This run uses the IHP SG13G2 PDK with a modified .lib file. The gates' delay, capacitance and power values were changed, so the results differ from those of the original IHP SG13G2. The other PDK files (.lef, .gds, wire RC) are unchanged.

<file path="config.mk">
export PLATFORM = ihp-sg13g2
export DESIGN_NAME = uart_brg_flat
export DESIGN_NICKNAME = d
export VERILOG_FILES = /design/src/rtl/uart_pkg.sv /design/src/rtl/uart_brg_if.sv /design/src/rtl/uart_baud_gen.sv /design/src/rtl/uart_brg.sv /design/src/flat_wrapper.sv
export SDC_FILE = /design/constraint.sdc
export NUM_CORES = 1
export LEC_CHECK = 0
export CAP_MARGIN = 15
export CORE_ASPECT_RATIO = 0.6
export CORE_MARGIN = 30
export CORE_UTILIZATION = 55
export CTS_BUF_LIST = sg13g2_buf_16
export CTS_CLUSTER_SIZE = 5
export DETAILED_ROUTE_END_ITERATION = 12
export DONT_BUFFER_PORTS = 1
export LIB_FILES = /design/modified/sg13g2_stdcell_typ_1p20V_25C.lib
export PLACE_DENSITY = 0.76
export SETUP_SLACK_MARGIN = 0.4
export SLEW_MARGIN = 20
export SYNTH_ARGS = -nofsm -noshare
export SYNTH_HDL_FRONTEND = slang
export SYNTH_HIERARCHICAL = 1
export SYNTH_SLANG_ARGS = --single-unit
</file>
<file path="constraint.sdc">
create_clock -name clk -period 2.7 [get_ports clk]
set_input_delay 0.81 -clock clk [delete_from_list [all_inputs] [get_ports clk]]
set_output_delay 0.81 -clock clk [all_outputs]
set_load 0.02 [all_outputs]
</file>
<file path="src/rtl/uart_pkg.sv">
// Shared UART constants and state encoding used by the TX and RX state machines.
package uart_pkg;
   localparam int OVERSAMPLE = 16;
   localparam int DATA_BITS  = 8;

   typedef enum logic [1:0] {IDLE, START, DATA, STOP} uart_state_e;

   // Rounded clock-per-oversample divisor, never below 1.
   function automatic int calc_div(input int clk_hz, input int baud);
      int d;
      d = (clk_hz + 8 * baud) / (16 * baud);
      return (d < 1) ? 1 : d;
   endfunction
endpackage

</file>
<file path="src/rtl/uart_brg_if.sv">
// Handshake and serial-line bundle between the UART and its host.
interface uart_brg_if;
   logic       ld_tx_req;
   logic       ld_tx_ack;
   logic [7:0] tx_data;
   logic       tx_enable;
   logic       tx_out;
   logic       tx_empty;
   logic       uld_rx_req;
   logic       uld_rx_ack;
   logic [7:0] rx_data;
   logic       rx_enable;
   logic       rx_in;
   logic       rx_empty;

   modport slave (
      input  ld_tx_req, tx_data, tx_enable, uld_rx_req, rx_enable, rx_in,
      output ld_tx_ack, tx_out, tx_empty, uld_rx_ack, rx_data, rx_empty
   );
   modport master (
      output ld_tx_req, tx_data, tx_enable, uld_rx_req, rx_enable, rx_in,
      input  ld_tx_ack, tx_out, tx_empty, uld_rx_ack, rx_data, rx_empty
   );
endinterface

</file>
<file path="src/rtl/uart_baud_gen.sv">
// Free-running divider producing a one-clk oversample tick every DIV clocks.
module uart_baud_gen #(
   parameter int DIV = 1
) (
   input  logic clk,
   input  logic reset,
   output logic tick
);
   localparam int CW = (DIV > 1) ? $clog2(DIV) : 1;
   localparam logic [CW-1:0] LAST = CW'(DIV - 1);

   logic [CW-1:0] cnt;

   always_ff @(posedge clk or posedge reset) begin
      if (reset)            cnt <= '0;
      else if (cnt == LAST) cnt <= '0;
      else                  cnt <= cnt + 1'b1;
   end

   assign tick = (cnt == LAST);
endmodule

</file>
<file path="src/rtl/uart_brg.sv">
// 8N1 UART with 16x oversampling and four-phase load/unload handshakes.
// Define UART_RX_MAJORITY_EN to vote RX bits over oversamples 7/8/9.
module uart_brg
   import uart_pkg::*;
#(
   parameter int CLK_HZ = 50000000,
   parameter int BAUD   = 9600
) (
   input  logic      clk,
   input  logic      reset,
   uart_brg_if.slave bus
);
   localparam int DIV = calc_div(CLK_HZ, BAUD);
   localparam logic [3:0] OS_LAST  = 4'(OVERSAMPLE - 1);
   localparam logic [2:0] BIT_LAST = 3'(DATA_BITS - 1);

   logic tick;

   uart_baud_gen #(.DIV(DIV)) u_baud (
      .clk   (clk),
      .reset (reset),
      .tick  (tick)
   );

   // ---------------- transmitter ----------------
   uart_state_e tx_st, tx_nxt;
   logic [3:0]  tx_os;
   logic        bit_tick, tx_go;
   logic        hold_full, ld_ack, tx_out;
   logic [7:0]  hold_data, tx_sh;
   logic [2:0]  tx_cnt;

   assign bit_tick = tick && (tx_os == OS_LAST);

   always_comb begin
      tx_nxt = tx_st;
      tx_go  = 1'b0;
      case (tx_st)
         IDLE:  if (bit_tick && hold_full && bus.tx_enable) begin
                   tx_nxt = START;
                   tx_go  = 1'b1;
                end
         START: if (bit_tick) tx_nxt = DATA;
         DATA:  if (bit_tick && tx_cnt == BIT_LAST) tx_nxt = STOP;
         STOP:  if (bit_tick) tx_nxt = IDLE;
         default: tx_nxt = IDLE;
      endcase
   end

   always_ff @(posedge clk or posedge reset) begin
      if (reset) begin
         tx_st     <= IDLE;
         tx_os     <= '0;
         hold_full <= 1'b0;
         hold_data <= '0;
         ld_ack    <= 1'b0;
         tx_out    <= 1'b1;
         tx_sh     <= '0;
         tx_cnt    <= '0;
      end else begin
         tx_st <= tx_nxt;
         if (tick) tx_os <= tx_os + 4'd1;
         if (bus.ld_tx_req && !ld_ack && !hold_full) begin
            hold_data <= bus.tx_data;
            hold_full <= 1'b1;
            ld_ack    <= 1'b1;
         end else if (!bus.ld_tx_req) begin
            ld_ack <= 1'b0;
         end
         // Load needs an empty holder and go needs a full one, so these never collide.
         if (tx_go) hold_full <= 1'b0;
         if (bit_tick) begin
            case (tx_st)
               IDLE:  if (tx_go) begin
                         tx_out <= 1'b0;
                         tx_sh  <= hold_data;
                      end
               START: begin
                         tx_out <= tx_sh[0];
                         tx_sh  <= {1'b1, tx_sh[7:1]};
                         tx_cnt <= '0;
                      end
               DATA:  if (tx_cnt == BIT_LAST) tx_out <= 1'b1;
                      else begin
                         tx_out <= tx_sh[0];
                         tx_sh  <= {1'b1, tx_sh[7:1]};
                         tx_cnt <= tx_cnt + 3'd1;
                      end
               default: tx_out <= 1'b1;
            endcase
         end
      end
   end

   assign bus.tx_out    = tx_out;
   assign bus.ld_tx_ack = ld_ack;
   assign bus.tx_empty  = !hold_full && (tx_st == IDLE);

   // ---------------- receiver ----------------
   uart_state_e rx_st, rx_nxt;
   logic        rx_s1, rx_s2, rx_s3, fall;
   logic [3:0]  rx_os;
   logic [2:0]  rx_cnt;
   logic [7:0]  rx_sh, rx_data;
   logic        bit_val, sample, rx_done, rx_shift;
   logic        rx_empty, uld_ack, unload;

`ifdef UART_RX_MAJORITY_EN
   localparam logic [3:0] SMP_OS = 4'd9;
   logic [1:0] smp;

   always_ff @(posedge clk or posedge reset) begin
      if (reset) smp <= 2'b11;
      else if (tick && rx_os == 4'd7) smp[1] <= rx_s2;
      else if (tick && rx_os == 4'd8) smp[0] <= rx_s2;
   end

   assign bit_val = (smp[1] & smp[0]) | (smp[1] & rx_s2) | (smp[0] & rx_s2);
`else
   localparam logic [3:0] SMP_OS = 4'd8;
   assign bit_val = rx_s2;
`endif

   assign fall   = rx_s3 && !rx_s2;
   assign sample = tick && (rx_os == SMP_OS);
   assign unload = bus.uld_rx_req && !uld_ack;

   always_comb begin
      rx_nxt   = rx_st;
      rx_done  = 1'b0;
      rx_shift = 1'b0;
      if (rx_st != IDLE && tick && !bus.rx_enable) begin
         rx_nxt = IDLE;
      end else begin
         case (rx_st)
            IDLE:  if (bus.rx_enable && fall) rx_nxt = START;
            START: if (sample) rx_nxt = bit_val ? IDLE : DATA;
            DATA:  if (sample) begin
                      rx_shift = 1'b1;
                      if (rx_cnt == BIT_LAST) rx_nxt = STOP;
                   end
            STOP:  if (sample) begin
                      rx_nxt  = IDLE;
                      rx_done = bit_val;
                   end
            default: rx_nxt = IDLE;
         endcase
      end
   end

   always_ff @(posedge clk or posedge reset) begin
      if (reset) begin
         rx_s1    <= 1'b1;
         rx_s2    <= 1'b1;
         rx_s3    <= 1'b1;
         rx_st    <= IDLE;
         rx_os    <= '0;
         rx_cnt   <= '0;
         rx_sh    <= '0;
         rx_data  <= '0;
         rx_empty <= 1'b1;
         uld_ack  <= 1'b0;
      end else begin
         rx_s1 <= bus.rx_in;
         rx_s2 <= rx_s1;
         rx_s3 <= rx_s2;
         rx_st <= rx_nxt;
         // Oversample phase is anchored to the detected start edge.
         if (rx_st == IDLE) rx_os <= '0;
         else if (tick)     rx_os <= rx_os + 4'd1;
         if (rx_st == START) rx_cnt <= '0;
         if (rx_shift) begin
            rx_sh  <= {bit_val, rx_sh[7:1]};
            rx_cnt <= rx_cnt + 3'd1;
         end
         // An unload in the same cycle wins; the completing byte is then dropped.
         if (unload) begin
            uld_ack  <= 1'b1;
            rx_empty <= 1'b1;
         end else begin
            if (!bus.uld_rx_req) uld_ack <= 1'b0;
            if (rx_done && rx_empty) begin
               rx_data  <= rx_sh;
               rx_empty <= 1'b0;
            end
         end
      end
   end

   assign bus.rx_data    = rx_data;
   assign bus.rx_empty   = rx_empty;
   assign bus.uld_rx_ack = uld_ack;
endmodule

</file>
<file path="src/flat_wrapper.sv">
// flat-port wrapper written by rule: the top's interface ports become plain ports
module uart_brg_flat import uart_pkg::*;
#(
   parameter int CLK_HZ = 50000000,
   parameter int BAUD   = 9600
)
  (clk, reset, bus_ld_tx_req, bus_tx_data, bus_tx_enable, bus_uld_rx_req, bus_rx_enable, bus_rx_in, bus_ld_tx_ack, bus_tx_out, bus_tx_empty, bus_uld_rx_ack, bus_rx_data, bus_rx_empty);
  uart_brg_if bus_i ();
  input  logic clk;
  input  logic reset;
  input wire logic [$bits(bus_i.ld_tx_req)-1:0] bus_ld_tx_req;
  input wire logic [$bits(bus_i.tx_data)-1:0] bus_tx_data;
  input wire logic [$bits(bus_i.tx_enable)-1:0] bus_tx_enable;
  input wire logic [$bits(bus_i.uld_rx_req)-1:0] bus_uld_rx_req;
  input wire logic [$bits(bus_i.rx_enable)-1:0] bus_rx_enable;
  input wire logic [$bits(bus_i.rx_in)-1:0] bus_rx_in;
  output wire logic [$bits(bus_i.ld_tx_ack)-1:0] bus_ld_tx_ack;
  output wire logic [$bits(bus_i.tx_out)-1:0] bus_tx_out;
  output wire logic [$bits(bus_i.tx_empty)-1:0] bus_tx_empty;
  output wire logic [$bits(bus_i.uld_rx_ack)-1:0] bus_uld_rx_ack;
  output wire logic [$bits(bus_i.rx_data)-1:0] bus_rx_data;
  output wire logic [$bits(bus_i.rx_empty)-1:0] bus_rx_empty;
  assign bus_i.ld_tx_req = bus_ld_tx_req;
  assign bus_i.tx_data = bus_tx_data;
  assign bus_i.tx_enable = bus_tx_enable;
  assign bus_i.uld_rx_req = bus_uld_rx_req;
  assign bus_i.rx_enable = bus_rx_enable;
  assign bus_i.rx_in = bus_rx_in;
  assign bus_ld_tx_ack = bus_i.ld_tx_ack;
  assign bus_tx_out = bus_i.tx_out;
  assign bus_tx_empty = bus_i.tx_empty;
  assign bus_uld_rx_ack = bus_i.uld_rx_ack;
  assign bus_rx_data = bus_i.rx_data;
  assign bus_rx_empty = bus_i.rx_empty;
  uart_brg #(.CLK_HZ(CLK_HZ), .BAUD(BAUD)) u_core (.clk(clk), .reset(reset), .bus(bus_i));
endmodule
</file>
<file path="ihp-sg13g2_excerpts/config.mk">
# From ihp-sg13g2/config.mk (excerpt)
# The design's config.mk overrides what is set with ?=.
export DONT_USE_CELLS += \
sg13g2_lgcp_1 \
sg13g2_sighold \
sg13g2_slgcp_1 \
sg13g2_dfrbp_2
export CORE_MARGIN ?= 17.5
export PLACE_DENSITY ?= 0.65
export MIN_ROUTING_LAYER    ?= Metal2
export MAX_ROUTING_LAYER    ?= Metal5
</file>
<file path="ihp-sg13g2_excerpts/tech.lef">
# From ihp-sg13g2/lef/sg13g2_tech.lef (excerpt)
LAYER Metal2
  TYPE ROUTING ;
  DIRECTION VERTICAL ;
  PITCH 0.48 ;
  WIDTH 0.20 ;
END Metal2
LAYER Metal3
  TYPE ROUTING ;
  DIRECTION HORIZONTAL ;
  PITCH 0.42 ;
  WIDTH 0.20 ;
END Metal3
LAYER Metal4
  TYPE ROUTING ;
  DIRECTION VERTICAL ;
  PITCH 0.48 ;
  WIDTH 0.20 ;
END Metal4
LAYER Metal5
  TYPE ROUTING ;
  DIRECTION HORIZONTAL ;
  PITCH 0.42 ;
  WIDTH 0.20 ;
END Metal5
# From ihp-sg13g2/lef/sg13g2_stdcell.lef (excerpt)
SITE CoreSite
  CLASS CORE ;
  SIZE 0.48 BY 3.78 ;
END CoreSite
</file>
<file path="ihp-sg13g2_excerpts/setRC.tcl">
# From ihp-sg13g2/setRC.tcl (excerpt)
# Resistance in kohm and capacitance in pF, per um of wire. Final timing uses extracted values instead.
set_layer_rc -layer Metal2 -resistance 2.53519E-03 -capacitance 1.69121E-04
set_layer_rc -layer Metal3 -resistance 1.54329E-03 -capacitance 1.82832E-04
set_layer_rc -layer Metal4 -resistance 6.31424E-04 -capacitance 1.66454E-04
set_layer_rc -layer Metal5 -resistance 6.84051E-04 -capacitance 8.57431E-05
set_wire_rc -signal -resistance 2.07259E-03 -capacitance 1.73072E-04
set_wire_rc -clock -resistance 2.48603E-03 -capacitance 1.44812E-04
</file>
<file path="ihp-sg13g2_excerpts/modified/cells.lib">
/* modified .lib (not the original values) */
/* An excerpt, not the whole library; the values are the modified ones that the flow read. Cells:
   for some kinds of gate, the type with the most instances after synthesis of the first run. Some
   cells of the worst setup path after synthesis of the first run are included. Delay tables are
   given for some arcs of that path, cut to the rows and columns near its slews and loads. Of an
   arc's conditions, only those that set its delay on the path are kept. The other tables are
   samples, cut to their first index points. Other cells, attributes and tables are omitted. */
/* /design/modified/sg13g2_stdcell_typ_1p20V_25C.lib (modified) */
library (sg13g2_stdcell_typ_1p20V_25C) {
  delay_model : table_lookup;
  capacitive_load_unit (1,pf);
  leakage_power_unit : "1pW";
  time_unit : "1ns";
  voltage_unit : "1V";
  input_threshold_pct_fall : 50;
  input_threshold_pct_rise : 50;
  nom_voltage : 1.2;
  output_threshold_pct_fall : 50;
  output_threshold_pct_rise : 50;
  slew_lower_threshold_pct_fall : 20;
  slew_lower_threshold_pct_rise : 20;
  slew_upper_threshold_pct_fall : 80;
  slew_upper_threshold_pct_rise : 80;
  power_lut_template (POWER_7x7ds1) {
    variable_1 : input_transition_time;
    variable_2 : total_output_net_capacitance;
  }
  lu_table_template (TIMING_DELAY_7x7ds1) {
    variable_1 : input_net_transition;
    variable_2 : total_output_net_capacitance;
  }
  power_lut_template (passive_POWER_7x1ds1) {
    variable_1 : input_transition_time;
  }
  cell (sg13g2_a21oi_1) {
    area : 9.072;
    cell_leakage_power : 88.1473;
    pin (Y) {
      direction : "output";
      function : "!((A1*A2)+B1)";
      max_capacitance : 0.3;
      timing () {
        related_pin : "A1";
        timing_sense : negative_unate;
        timing_type : combinational;
        cell_rise (TIMING_DELAY_7x7ds1) {
          index_1 ("0.0186, 0.0966");
          index_2 ("0.001, 0.0234");
          values ( \
            "0.0750563, 0.285925", \
            "0.116236, 0.337859" \
          );
        }
      }
    }
    pin (A1) {
      direction : "input";
      capacitance : 0.00449074;
    }
    pin (A2) {
      direction : "input";
      capacitance : 0.00454374;
    }
    pin (B1) {
      direction : "input";
      capacitance : 0.00428865;
    }
  }
  cell (sg13g2_and2_1) {
    area : 9.072;
    cell_leakage_power : 108.712;
    pin (X) {
      direction : "output";
      function : "(A*B)";
      max_capacitance : 0.3;
      timing () {
        related_pin : "A";
        timing_sense : positive_unate;
        timing_type : combinational;
        cell_rise (TIMING_DELAY_7x7ds1) {
          index_1 ("0.3294, 0.6408");
          index_2 ("0.001, 0.0234");
          values ( \
            "0.22121, 0.329991", \
            "0.280127, 0.399656" \
          );
        }
      }
    }
    pin (A) {
      direction : "input";
      capacitance : 0.00340703;
    }
    pin (B) {
      direction : "input";
      capacitance : 0.0033984;
    }
  }
  cell (sg13g2_buf_1) {
    area : 7.2576;
    cell_leakage_power : 84.9441;
    pin (X) {
      direction : "output";
      function : "A";
      max_capacitance : 0.3;
    }
    pin (A) {
      direction : "input";
      capacitance : 0.00242183;
    }
  }
  cell (sg13g2_buf_4) {
    area : 14.5152;
    pin (X) {
      direction : "output";
      function : "A";
      max_capacitance : 1.2;
      timing () {
        related_pin : "A";
        timing_sense : positive_unate;
        timing_type : combinational;
        cell_rise (TIMING_DELAY_7x7ds1) {
          index_1 ("0.0186, 0.0966, 0.174");
          index_2 ("0.001, 0.0936, 0.156");
          values ( \
            "0.0758231, 0.156725, 0.203829", \
            "0.120441, 0.202609, 0.249467", \
            "0.152014, 0.236827, 0.283505" \
          );
        }
      }
    }
    pin (A) {
      direction : "input";
      capacitance : 0.0039613;
    }
  }
  cell (sg13g2_dfrbpq_1) {
    area : 48.9888;
    cell_leakage_power : 377.782;
    pin (Q) {
      direction : "output";
      function : "IQ";
      max_capacitance : 0.3;
      timing () {
        related_pin : "CLK";
        timing_sense : non_unate;
        timing_type : rising_edge;
        cell_rise (TIMING_DELAY_7x7ds1) {
          index_1 ("0.0186, 0.0966, 0.174");
          index_2 ("0.0234, 0.039");
          values ( \
            "0.274729, 0.328441", \
            "0.32203, 0.375886", \
            "0.35371, 0.407552" \
          );
        }
      }
    }
    pin (CLK) {
      direction : "input";
      capacitance : 0.00285277;
      internal_power () {
        rise_power (passive_POWER_7x1ds1) {
          index_1 ("0.0186, 0.0966");
          values ( \
            "0.0114887, 0.0110869" \
          );
        }
      }
    }
    pin (D) {
      direction : "input";
      capacitance : 0.00146221;
    }
    pin (RESET_B) {
      direction : "input";
      capacitance : 0.00523926;
    }
    ff (IQ,IQN) {
      clear : "RESET_B'";
      clocked_on : "CLK";
      next_state : "D";
    }
  }
  cell (sg13g2_inv_1) {
    area : 5.4432;
    cell_leakage_power : 64.2633;
    pin (Y) {
      direction : "output";
      function : "!(A)";
      max_capacitance : 0.3;
      timing () {
        related_pin : "A";
        timing_sense : negative_unate;
        timing_type : combinational;
        cell_rise (TIMING_DELAY_7x7ds1) {
          index_1 ("0.0186, 0.0966");
          index_2 ("0.001, 0.0234");
          values ( \
            "0.0302301, 0.124798", \
            "0.0585551, 0.187247" \
          );
        }
      }
    }
    pin (A) {
      direction : "input";
      capacitance : 0.00344094;
    }
  }
  cell (sg13g2_mux2_1) {
    area : 18.144;
    cell_leakage_power : 192.144;
    pin (X) {
      direction : "output";
      function : "(!S*A0)+(S*A1)";
      max_capacitance : 0.3;
      timing () {
        related_pin : "S";
        timing_sense : negative_unate;
        timing_type : combinational;
        when : "(A0 * !A1)";
        cell_fall (TIMING_DELAY_7x7ds1) {
          index_1 ("0.6408, 1.263, 2.5074");
          index_2 ("0.001, 0.0234, 0.039");
          values ( \
            "0.43752, 0.545108, 0.604428", \
            "0.538288, 0.647046, 0.706303", \
            "0.673084, 0.784543, 0.844087" \
          );
        }
      }
      internal_power () {
        related_pin : "S";
        rise_power (POWER_7x7ds1) {
          index_1 ("0.0186, 0.0966");
          index_2 ("0.001, 0.0234");
          values ( \
            "0.0127075, 0.0132403", \
            "0.0125796, 0.0130854" \
          );
        }
      }
    }
    pin (A0) {
      direction : "input";
      capacitance : 0.0035313;
    }
    pin (A1) {
      direction : "input";
      capacitance : 0.00366345;
    }
    pin (S) {
      direction : "input";
      capacitance : 0.00641389;
    }
  }
  cell (sg13g2_nand2_1) {
    area : 7.2576;
    cell_leakage_power : 65.8089;
    pin (Y) {
      direction : "output";
      function : "!(A*B)";
      max_capacitance : 0.3;
    }
    pin (A) {
      direction : "input";
      capacitance : 0.00395372;
    }
    pin (B) {
      direction : "input";
      capacitance : 0.00408002;
    }
  }
  cell (sg13g2_nand2b_2) {
    area : 14.5152;
    pin (Y) {
      direction : "output";
      function : "!(!A_N*B)";
      max_capacitance : 0.6;
      timing () {
        related_pin : "B";
        timing_sense : negative_unate;
        timing_type : combinational;
        cell_fall (TIMING_DELAY_7x7ds1) {
          index_1 ("0.0186, 0.0966");
          index_2 ("0.001, 0.0468, 0.078");
          values ( \
            "0.0401449, 0.18848, 0.285894", \
            "0.0708807, 0.248749, 0.347262" \
          );
        }
      }
    }
    pin (A_N) {
      direction : "input";
      capacitance : 0.00301356;
    }
    pin (B) {
      direction : "input";
      capacitance : 0.00769345;
    }
  }
  cell (sg13g2_nor2_1) {
    area : 7.2576;
    cell_leakage_power : 60.5342;
    pin (Y) {
      direction : "output";
      function : "!(A+B)";
      max_capacitance : 0.3;
    }
    pin (A) {
      direction : "input";
      capacitance : 0.00407451;
    }
    pin (B) {
      direction : "input";
      capacitance : 0.00391154;
    }
  }
  cell (sg13g2_nor4_2) {
    area : 21.7728;
    pin (Y) {
      direction : "output";
      function : "!(A+B+C+D)";
      max_capacitance : 0.6;
      timing () {
        related_pin : "C";
        timing_sense : negative_unate;
        timing_type : combinational;
        cell_rise (TIMING_DELAY_7x7ds1) {
          index_1 ("0.0966, 0.174");
          index_2 ("0.001, 0.0468");
          values ( \
            "0.163534, 0.557533", \
            "0.186134, 0.592022" \
          );
        }
      }
    }
    pin (A) {
      direction : "input";
      capacitance : 0.0077169;
    }
    pin (B) {
      direction : "input";
      capacitance : 0.00766099;
    }
    pin (C) {
      direction : "input";
      capacitance : 0.00760056;
    }
    pin (D) {
      direction : "input";
      capacitance : 0.00741552;
    }
  }
  cell (sg13g2_o21ai_1) {
    area : 9.072;
    cell_leakage_power : 111.443;
    pin (Y) {
      direction : "output";
      function : "!((A1+A2)*B1)";
      max_capacitance : 0.3;
      timing () {
        related_pin : "A1";
        timing_sense : negative_unate;
        timing_type : combinational;
        cell_rise (TIMING_DELAY_7x7ds1) {
          index_1 ("0.0186, 0.0966");
          index_2 ("0.001, 0.0234, 0.039");
          values ( \
            "0.0748625, 0.250462, 0.370702", \
            "0.10679, 0.286756, 0.407313" \
          );
        }
      }
    }
    pin (A1) {
      direction : "input";
      capacitance : 0.00451788;
    }
    pin (A2) {
      direction : "input";
      capacitance : 0.0044764;
    }
    pin (B1) {
      direction : "input";
      capacitance : 0.0043009;
    }
  }
  cell (sg13g2_or2_1) {
    area : 9.072;
    cell_leakage_power : 79.2775;
    pin (X) {
      direction : "output";
      function : "(A+B)";
      max_capacitance : 0.3;
    }
    pin (A) {
      direction : "input";
      capacitance : 0.00244406;
    }
    pin (B) {
      direction : "input";
      capacitance : 0.00227415;
    }
  }
  cell (sg13g2_or4_1) {
    area : 14.5152;
    pin (X) {
      direction : "output";
      function : "(A+B+C+D)";
      max_capacitance : 0.3;
      timing () {
        related_pin : "D";
        timing_sense : positive_unate;
        timing_type : combinational;
        cell_fall (TIMING_DELAY_7x7ds1) {
          index_1 ("0.0966, 0.174, 0.3294");
          index_2 ("0.001, 0.0234");
          values ( \
            "0.271519, 0.413453", \
            "0.310593, 0.453177", \
            "0.37289, 0.518037" \
          );
        }
      }
    }
    pin (A) {
      direction : "input";
      capacitance : 0.00256197;
    }
    pin (B) {
      direction : "input";
      capacitance : 0.00247218;
    }
    pin (C) {
      direction : "input";
      capacitance : 0.00243975;
    }
    pin (D) {
      direction : "input";
      capacitance : 0.00235847;
    }
  }
  cell (sg13g2_xnor2_1) {
    area : 14.5152;
    cell_leakage_power : 183.081;
    pin (Y) {
      direction : "output";
      function : "!(A^B)";
      max_capacitance : 0.3;
      timing () {
        related_pin : "A";
        timing_sense : non_unate;
        timing_type : combinational;
        cell_rise (TIMING_DELAY_7x7ds1) {
          index_1 ("0.0186, 0.0966");
          index_2 ("0.001, 0.0234");
          values ( \
            "0.0674512, 0.231155", \
            "0.101603, 0.271043" \
          );
        }
      }
      internal_power () {
        related_pin : "B";
        rise_power (POWER_7x7ds1) {
          index_1 ("0.0186, 0.0966");
          index_2 ("0.001, 0.0234");
          values ( \
            "0.0118524, 0.0118032", \
            "0.01135, 0.0115849" \
          );
        }
      }
    }
    pin (A) {
      direction : "input";
      capacitance : 0.00685858;
    }
    pin (B) {
      direction : "input";
      capacitance : 0.00620774;
    }
  }
}
</file>
Results with the modified .lib:
**Word-level counts from Yosys, hierarchy flattened**

Cells that the tools add are included.

- Bitwise gates (word level): 1
- Add/sub/neg operators: 5
- Mux-type cells: 42
- Reductions and logical operators: 34
- Equality and inequality tests: 24

Operator list:

| cell | number |
|---|---|
| one-hot mux 8 bit (3 select lines) | 1 |
| two-way mux 2 bit | 11 |
| two-way mux 1 bit | 18 |
| two-way mux 8 bit | 2 |
| one-hot mux 2 bit (4 select lines) | 2 |
| != test 3 x 1 -> 1 bit, second input constant | 5 |
| logical AND 1 bit | 14 |
| != test 2 x 1 -> 1 bit, second input constant | 7 |
| nonzero test 2 bit | 6 |
| adder 9 x 1 -> 9 bit, second input constant | 1 |
| equality test 9 bit, second input constant | 1 |
| two-way mux 3 bit | 3 |
| two-way mux 9 bit | 1 |
| adder 4 x 1 -> 4 bit, second input constant | 2 |
| equality test 2 bit, second input constant | 4 |
| equality test 4 bit, second input constant | 2 |
| two-way mux 4 bit | 2 |
| AND reduction 4 bit | 2 |
| adder 3 x 1 -> 3 bit, second input constant | 2 |
| equality test 3 bit, second input constant | 2 |
| one-hot mux 3 bit (2 select lines) | 1 |
| logical NOT 1 bit | 5 |
| AND reduction 5 bit | 1 |
| equality test 2 x 1 -> 1 bit, second input constant | 2 |
| other kinds (7) | 9 |

- Logic and storage cells: 125
- Input port bits: 15
- Register bits: 67
- Output and inout port bits: 13

**Depth between registers and ports, before layout**

Gate-level depths: netlist of the first run.

- Depth after elaboration: 8
- Mapped depth: 9
- Mapped depth without buffers: 7

**Hierarchy**

Netlist of the first run, hierarchy kept.

By module, submodules not included:

| module | times used | cells an instance | area an instance (sq um) |
|---|---|---|---|
| uart_brg | 1 | 203 | 4595.9 |
| uart_baud_gen | 1 | 39 | 758.3 |

**Worst setup path after synthesis of the first run**

Ideal clock, no wire load.

- Path kind: register -> register
- Start point: register u_core.u_baud.cnt[0]
- End point: register u_core.rx_data[0], in the netlist u_core/bus.rx_data[0]
- Required time: 2534 ps
- Slack: -210 ps
- Library setup time: 166 ps
- Cell stages (with the launch flop): 9
- Data arrival time: 2744 ps
- Buffers on the path: 1
- Clock period less this slack: 2910 ps
- Cells stage by stage: dfrbpq_1 > nand2_1 > nor4_2 > and2_1 > buf_4 > nand2b_2 > or4_1 > nor4_2 > mux2_1

- Word-level cells in the longest chain between the ends: 7

RTL lines:

| element | line | text |
|---|---|---|
| start: declaration | uart_baud_gen.sv:12 | `logic [CW-1:0] cnt;` |
| start signal: assignment | uart_baud_gen.sv:17 | `else cnt <= cnt + 1'b1;` |
| equality test 9 bit * | uart_baud_gen.sv:20 | `assign tick = (cnt == LAST);` |
| net u_core.tick | uart_brg.sv:17 | `logic tick;` |
| logical AND 1 bit | uart_brg.sv:125 | `assign sample = tick && (rx_os == SMP_OS);` |
| two-way mux 1 bit | uart_brg.sv:142 | `STOP: if (sample) begin` |
| two-way mux 1 bit | uart_brg.sv:135 | `case (rx_st)` |
| two-way mux 1 bit * | uart_brg.sv:132 | `if (rx_st != IDLE && tick && !bus.rx_enable) begin` |
| logical AND 1 bit * | uart_brg.sv:182 | `if (rx_done && rx_empty) begin` |
| AND reduction 2 bit (no line) * | - |  |
| end signal: assignment | uart_brg.sv:183 | `rx_data <= rx_sh;` |
| end: declaration | uart_brg.sv:104 | `logic [7:0] rx_sh, rx_data;` |

The timed path passes the listed nets; every way through them passes the cells marked *.
A chain may end at the register's enable or synchronous reset.

**Worst setup path after layout of the first run**

- Start point: register u_core.u_baud.cnt[1]
- End point: register u_core.rx_data[6], in the netlist u_core/bus.rx_data[6]

Same word-level chain as after synthesis.

**Cells and area after synthesis of the first run, for the excerpt's cell types**

Instances and area:

| library cell | number | area (sq um) |
|---|---|---|
| dfrbpq_1 | 67 | 3282.2 |
| mux2_1 | 43 | 780.2 |
| inv_1 | 16 | 87.1 |
| nand2_1 | 13 | 94.3 |
| nor2_1 | 13 | 94.3 |
| a21oi_1 | 12 | 108.9 |
| xnor2_1 | 8 | 116.1 |
| o21ai_1 | 5 | 45.4 |
| buf_1 | 5 | 36.3 |
| or2_1 | 4 | 36.3 |
| nor4_2 | 3 | 65.3 |
| and2_1 | 3 | 27.2 |
| buf_4 | 1 | 14.5 |
| nand2b_2 | 1 | 14.5 |
| or4_1 | 1 | 14.5 |
| types not in the excerpt (15) | 47 | 537.0 |
| total | 242 | 5354.2 |

**Cell delays on the worst setup path before layout of the first run**

Ideal clock, no wire load.

- Path kind: register -> register
- Launch clock arrival: 0.0000 ns

Arcs:

| library cell | timing arc | edges | slew at the input (ns) | load (pF) | cell delay (ns) | arrival at the output (ns) |
|---|---|---|---|---|---|---|
| dfrbpq_1 | CLK -> Q | rise -> rise | 0.0000 | 0.0296 | 0.2846 | 0.2846 |
| nand2_1 | A -> Y | rise -> fall | 0.1584 | 0.0076 | 0.1482 | 0.4328 |
| nor4_2 | C -> Y | fall -> rise | 0.1140 | 0.0215 | 0.3460 | 0.7789 |
| and2_1 | A -> X | rise -> rise | 0.3456 | 0.0041 | 0.2396 | 1.0184 |
| buf_4 | A -> X | rise -> rise | 0.0624 | 0.0455 | 0.1401 | 1.1585 |
| nand2b_2 | B -> Y | rise -> fall | 0.0669 | 0.0181 | 0.1215 | 1.2800 |
| or4_1 | D -> X | fall -> fall | 0.1060 | 0.0140 | 0.3589 | 1.6390 |
| nor4_2 | B -> Y | fall -> rise | 0.1261 | 0.0542 | 0.6532 | 2.2922 |
| mux2_1 | S -> X | rise -> fall | 0.7162 | 0.0015 | 0.4520 | 2.7442 |

- Data arrival time: 2.7442 ns
- Required time: 2.5344 ns
- Slack: -0.2098 ns

Results with the modified .lib:
==> run_results.csv, run 1 <==
group,metric,value,unit
detailed_routing,wl_metal2,4170,µm
sta,setup_slack,431,ps
cells_and_area,utilization,0.677,
detailed_routing,postRouteAntennaNets,0,
pwr,power_density,483,nW/µm²
synthesis,yosys.cell_types.count,30,
clock_network,clock_latency,230,ps
pwr,p_leak,0.278,µW
sta,fanout_violations,1,
detailed_routing,metal3WireLength,3840,µm
placement,port_buffers,0,
synthesis,ys_seq_area_frac,0.613,
grt,grt_pass1_vias,2028,
sta,hold_viol,0,
cells_and_area,finalNetCount,310,
min_path,hold_path.class,"reg2reg",
placement,dp_slack,226,ps
worst_setup_path,crit_slowest_cell,"or4_1",
grt,grt_first_pass_wirelength,12800,µm
detailed_routing,wl_metal4,123,µm
sta,fmaxAchievable,441,MHz
sta,hold_ws,246,ps
worst_setup_path,cp_data_arrival_time,2340,ps
synthesis,ys_seq_elements,67,
worst_setup_path,critical_path.max_stage_delay,350,ps
pwr,p_total,3130,µW
run,maxCapViolations,0,
clock_network,htree_levels,4,
detailed_routing,drt_iter0_markers,60,
placement,gp_congestion,0.506,
grt,track_usage,0.0442,
floorplanning,pin_count,28,
synthesis,yosysWarningCount,5,
floorplanning,start_util,0.559,
detailed_routing,wl,8130,µm
synthesis,synth_fp_nets,257,
grt,grt_max_degree,17,
cells_and_area,layout_commonest_cell,"dfrbpq_1",
worst_setup_path,rr_worst_depth,9,
clock_network,clk_pin_slew_worst_paths,30,ps
worst_setup_path,critPathLaunchType,"register",
sta,slew_headroom,0.790,
synthesis,syn_area_per_cell,22.1,µm²
detailed_routing,first_pass_iters,4,
worst_setup_path,cpMostUsedCell,"nor4_2",
detailed_routing,wl_per_cell,26.6,µm
floorplanning,die_height,136,µm
grt,antenna_found_initial,0,
floorplanning,taps,0,
placement,dpl-instance-area,5480,µm²
floorplanning,fp.dieW,187,µm
worst_setup_path,crit_chain,"nand2b_1 > nor4_2 > and2_2 > buf_2 > nand2b_2 > or4_1 > nor4_2 > buf_4 > mux2_1",
grt,globalRouteOverflowTotal,0,
cells_and_area,final_area,6480,µm²
sta,finalSetupViolCount,0,
cells_and_area,most-common-layout-cells,"62 x dfrbpq_1, 43 x mux2_1, 35 x buf_1",
sta,worstMarginPinSlew,527,ps
cells_and_area,drive_gt1_frac,0.131,
min_path,whs_path_depth,0,
sta,grt_setup_unrepaired,"false",
clock_network,clockBufferDepth,2,
floorplanning,core,9580,µm²
clock_network,postCtsHoldBufs,0,
synthesis,synth_cells,242,
cells_and_area,syn_to_final_growth,21.1,%
detailed_routing,vias,1922,
clock_network,cts_buffers,17,
pwr,ir_worst_vdd,4.61,mV
sta,fin_crit_sh,0.840,
floorplanning,row_count,20,
detailed_routing,route.detailed.drc,0,
worst_setup_path,critPathKind,"reg2reg",
clock_network,cts_root_buffer,"buf_16",
synthesis,syn_area,5350,µm²
clock_network,numClockSinks,67,
worst_setup_path,critPathMaxFanout,8,
clock_network,tritoncts,"built",
sta,skew,5.77,ps
run_status,violations,"max-fanout violations",
sta,finalCriticalPeriod,2270,ps
cells_and_area,n_antenna_cell,0,
worst_setup_path,end_kind,"register",
run_status,status,"finished, violations left",
sta,slew_violations,0,
floorplanning,die_area,25600,µm²
detailed_routing,via_per_inst,6.28,
placement,hpwlAfterDp,5710,µm
worst_setup_path,crit_required,2770,ps
## logic make-up (layout without fill, tap and decap cells)
group	count (synthesis)	count (layout)	share of synthesized area
XOR/XNOR	15	15	0.0407
AND/OR/NAND/NOR	71	71	0.129
flip-flops	67	67	0.613
buffers and inverters	22	86	0.0258
multiplexers	43	43	0.146
AO/OA/AOI/OAI	24	24	0.0454
## critical path: cells and delay by family, from the launching register on
| family | cells | cell delay [ps] |
|---|---|---|
| flip-flops | 1 | 250 |
| AND/OR/NAND/NOR | 6 | 1250 |
| multiplexers | 1 | 290 |
| buffers and inverters | 2 | 320 |
## timing repair
action                     in CTS  in global routing
setup endpoints to repair      21                 21
setup buffers                   2                 15
gates resized for setup         5                  9
pin swaps                       1                  2
## flip-flops by register name (all words and copies together), names as in the netlist
name	count
u_core/tx_os	4
u_core/bit_val	1
u_core/tx_cnt	3
u_core/bus.rx_empty	1
u_core/tx_sh	8
u_core/tx_st	2
u_core/rx_cnt	3
u_core/bus.tx_out	1
u_core/u_baud/cnt	9
u_core/rx_sh	8
u_core/rx_os	4
u_core/rx_s3	1
u_core/bus.uld_rx_ack	1
u_core/rx_st	2
u_core/rx_s1	1
u_core/bus.rx_data	8
u_core/hold_full	1
u_core/bus.ld_tx_ack	1
u_core/hold_data	8
## power breakdown
part | internal, µW | switching [µW]
combinational | 91.8 | 44.8
sequential | 1480 | 31.1
clock | 1110 | 371
total | 2690 | 447
## synthesized netlist by cell type
cell type,number,area [µm²]
nand2b_2,1,14.5
inv_1,16,87.1
a21oi_1,12,109
a22oi_1,2,21.7
or3_1,2,25.4
nand3_1,8,72.6
a221oi_1,2,29.0
and2_1,3,27.2
mux2_1,43,780
nor2_1,13,94.3
nand2b_1,4,36.3
xor2_1,7,102
nor3_2,1,16.3
nor3_1,5,45.4
xnor2_1,8,116
nor4_2,3,65.3
dfrbpq_1,67,3280
a21o_1,3,38.1
o21ai_1,5,45.4
and3_1,1,12.7
buf_4,1,14.5
nand3b_1,2,25.4
or4_1,1,14.5
and4_1,2,29.0
nand4_1,5,54.4
nor2b_1,2,18.1
nand2_1,13,94.3
nor4_1,1,10.9
buf_1,5,36.3
or2_1,4,36.3
## stage by stage
| step | TNS (ps) | instances |
|---|---|---|
| final | 0 | 306 |
| after global routing | 0 | 306 |
| after detailed placement | 0 | 259 |
| after global placement | 0 | 259 |
| after floorplan | -1190 | 242 |
| after CTS | 0 | 291 |
## per-layer routing
layer | share of wire | GRT usage | vias up
Metal5 | 0 | 0 | -
Metal4 | 0.015 | 0 | 0
Metal3 | 0.47 | 0.0742 | 31
Metal2 | 0.51 | 0.107 | 876
Metal1 | - | - | 1015
## final cells by class
| type | instances | area [µm²] |
|---|---|---|
| clock inverters | 13 | 70.8 |
| clock buffers | 17 | 771 |
| inverters | 16 | 90.7 |
| repair buffers | 40 | 305 |
| fillers | 411 | 3100 |
| multi-input cells | 153 | 1960 |
| flip-flops and latches | 67 | 3290 |
## final timing paths
path,slack [ps],start,to
worst max-delay path,430,u_core/u_baud/cnt[1],u_core/bus.rx_data[6]
worst min-delay path,250,u_core/rx_s1,u_core/bit_val
worst max register to register,430,u_core/u_baud/cnt[1],u_core/bus.rx_data[6]
worst min register to register,250,u_core/rx_s1,u_core/bit_val
max in group asynchronous,1240,reset,u_core/bus.tx_out
min in group asynchronous,840,reset,u_core/tx_st[1]
(Power assumes the default switching activity.)
==> run 2, diff against run 1 <==
PLACE_DENSITY = 0.73   (was 0.76)
clock period = 2.1 ns   (was 2.7 ns; I/O delays follow)
Results with the modified .lib:
==> run 2 against run 1 <==
The run ends with max-fanout violations, negative setup slack unresolved; sequential cell count did not move; routed wire length rose by 10%; setup slack got worse by 560 ps; critical path type unchanged.
==> run_results.csv, run 2 (synthesized netlist as in run 1, its figures left out) <==
group,metric,value,unit
clock_network,clk_pin_slew_worst_paths,30,ps
floorplanning,taps,0,
detailed_routing,wl,8950,µm
grt,antenna_found_initial,0,
min_path,hp-start,"u_core/rx_s1",
cells_and_area,largest_reg_flops,9,
floorplanning,core,9580,µm²
sta,fin_crit_sh,1.06,
detailed_routing,first_pass_iters,4,
run_status,violations,"max-fanout violations, negative setup slack",
clock_network,cts_buffers,17,
worst_setup_path,crit_slowest_cell,"and3_2",
sta,finalSetupViolCount,23,
detailed_routing,wl_per_cell,26.6,µm
min_path,whs_path_depth,0,
worst_setup_path,rr_worst_depth,10,
run_status,status,"finished, violations left",
sta,hold_viol,0,
placement,port_buffers,0,
sta,skew,9.22,ps
sta,fmaxAchievable,449,MHz
worst_setup_path,r2r_end,"u_core/tx_cnt[1]",
worst_setup_path,critPathKind,"reg2reg",
detailed_routing,wl_metal2,5020,µm
detailed_routing,vias,1981,
detailed_routing,via_per_inst,5.90,
floorplanning,die_height,136,µm
grt,grt_max_degree,17,
worst_setup_path,r2r_start,"u_core/u_baud/cnt[1]",
worst_setup_path,crit_chain,"nand2b_1 > nor4_2 > and2_2 > buf_1 > buf_2 > and4_1 > buf_2 > and3_2 > a21oi_2 > a221oi_1",
detailed_routing,postRouteAntennaNets,0,
sta,finalCriticalPeriod,2230,ps
min_path,holdPathEnd,"u_core/bit_val",
cells_and_area,final_area,6910,µm²
worst_setup_path,path_buf_inv,3,
floorplanning,fp.dieW,187,µm
detailed_routing,route.detailed.drc,0,
clock_network,htree_levels,4,
worst_setup_path,critical_path.max_stage_delay,270,ps
floorplanning,die_area,25600,µm²
clock_network,clockBufferDepth,2,
run,maxCapViolations,0,
cells_and_area,layout_commonest_cell,"dfrbpq_1",
worst_setup_path,crit_required,2120,ps
clock_network,numClockSinks,67,
cells_and_area,syn_to_final_growth,29.0,%
floorplanning,start_util,0.559,
grt,grt_first_pass_wirelength,13800,µm
detailed_routing,metal3WireLength,3850,µm
cells_and_area,finalNetCount,338,
cells_and_area,utilization,0.721,
worst_setup_path,critPathLaunchType,"register",
detailed_routing,wl_metal4,81,µm
grt,grt_pass1_vias,2153,
sta,setup_slack,-128,ps
cells_and_area,drive_gt1_frac,0.193,
min_path,hold_path.class,"reg2reg",
worst_setup_path,cp_data_arrival_time,2240,ps
pwr,ir_worst_vdd,8.05,mV
grt,globalRouteOverflowTotal,0,
pwr,p_leak,0.250,µW
clock_network,tritoncts,"built",
pwr,power_density,586,nW/µm²
worst_setup_path,cpMostUsedCell,"buf_2",
clock_network,clock_latency,230,ps
sta,worstMarginPinSlew,402,ps
sta,fanout_violations,1,
grt,track_usage,0.0482,
sta,slew_headroom,0.840,
worst_setup_path,end_kind,"register",
worst_setup_path,rrSetupSlack,-130,ps
sta,grt_setup_unrepaired,"true",
clock_network,cts_root_buffer,"buf_16",
worst_setup_path,path_delay_family,"simple AND/OR/NAND/NOR gates",
placement,dpl-instance-area,5640,µm²
floorplanning,pin_count,28,
cells_and_area,most-common-layout-cells,"64 x dfrbpq_1, 43 x mux2_1, 43 x buf_1",
worst_setup_path,critPathMaxFanout,4,
placement,gp_congestion,0.494,
detailed_routing,drt_iter0_markers,92,
cells_and_area,regMostFlops,"u_core/u_baud/cnt",
sta,slew_violations,0,
cells_and_area,n_antenna_cell,0,
floorplanning,row_count,20,
pwr,p_total,4050,µW
placement,hpwlAfterDp,5970,µm
## run 2: layout make-up
class	instances	area (µm²)
Clock inverter	15	81.6
Sequential cell	67	3290
Multi-Input combinational cell	153	1990
Inverter	16	88.9
Timing Repair Buffer	68	689
Fill cell	384	2670
Clock buffer	17	771
## run 2: through the flow
step / setup WS [ps] / hold slack (ps) / setup TNS (ps) / instances
final: -128 / 250 / -1860 / 336
after global routing: -275 / 264 / -4900 / 336
after CTS: -76.0 / 253 / -727 / 322
after detailed placement: -131 / 242 / -1520 / 277
after global placement: -71.6 / 232 / -528 / 277
after floorplan: -748 / 229 / -11540 / 242
## run 2: report_power, final
part / switching [µW] / internal, µW
sequential: 42.9 / 1910
combinational: 64.2 / 118
clock: 482 / 1430
## run 2: how the worst max path moves through the flow
stage	cells after the start	start	end	slack, ps
after global routing	10	u_core/u_baud/cnt[1]	u_core/tx_cnt[1]	-280
after CTS	8	u_core/u_baud/cnt[1]	u_core/bus.rx_data[5]	-80
after detailed placement	8	u_core/u_baud/cnt[1]	u_core/bus.rx_data[5]	-130
after global placement	8	u_core/u_baud/cnt[1]	u_core/bus.rx_data[6]	-70
after floorplan	8	u_core/u_baud/cnt[1]	u_core/bus.rx_data[0]	-750
final	10	u_core/u_baud/cnt[1]	u_core/tx_cnt[1]	-130
## run 2: routing by layer
layer / part of all wire / track usage / up-vias
Metal1: - / - / 1078
Metal2: 0.56 / 0.120 / 875
Metal3: 0.43 / 0.0781 / 28
Metal4: 0.0091 / 0 / 0
Metal5: 0 / 0 / -
## run 2: worst register-to-register path, delay by kind of cell, from the launching register on
kind	cells	stage delay [ps]
AO/OA/AOI/OAI	2	340
buffers and inverters	3	290
flip-flops	1	230
AND/OR/NAND/NOR	5	1150
## run 2: timing repair
| item | 4_1_cts | 5_1_grt |
|---|---|---|
| hold buffers | 0 | 0 |
| setup endpoints to repair | 43 | 45 |
| pin swaps | 10 | 11 |
| gates resized for setup | 19 | 22 |
| setup buffers | 13 | 14 |
| endpoints found under the hold margin | 0 | 0 |
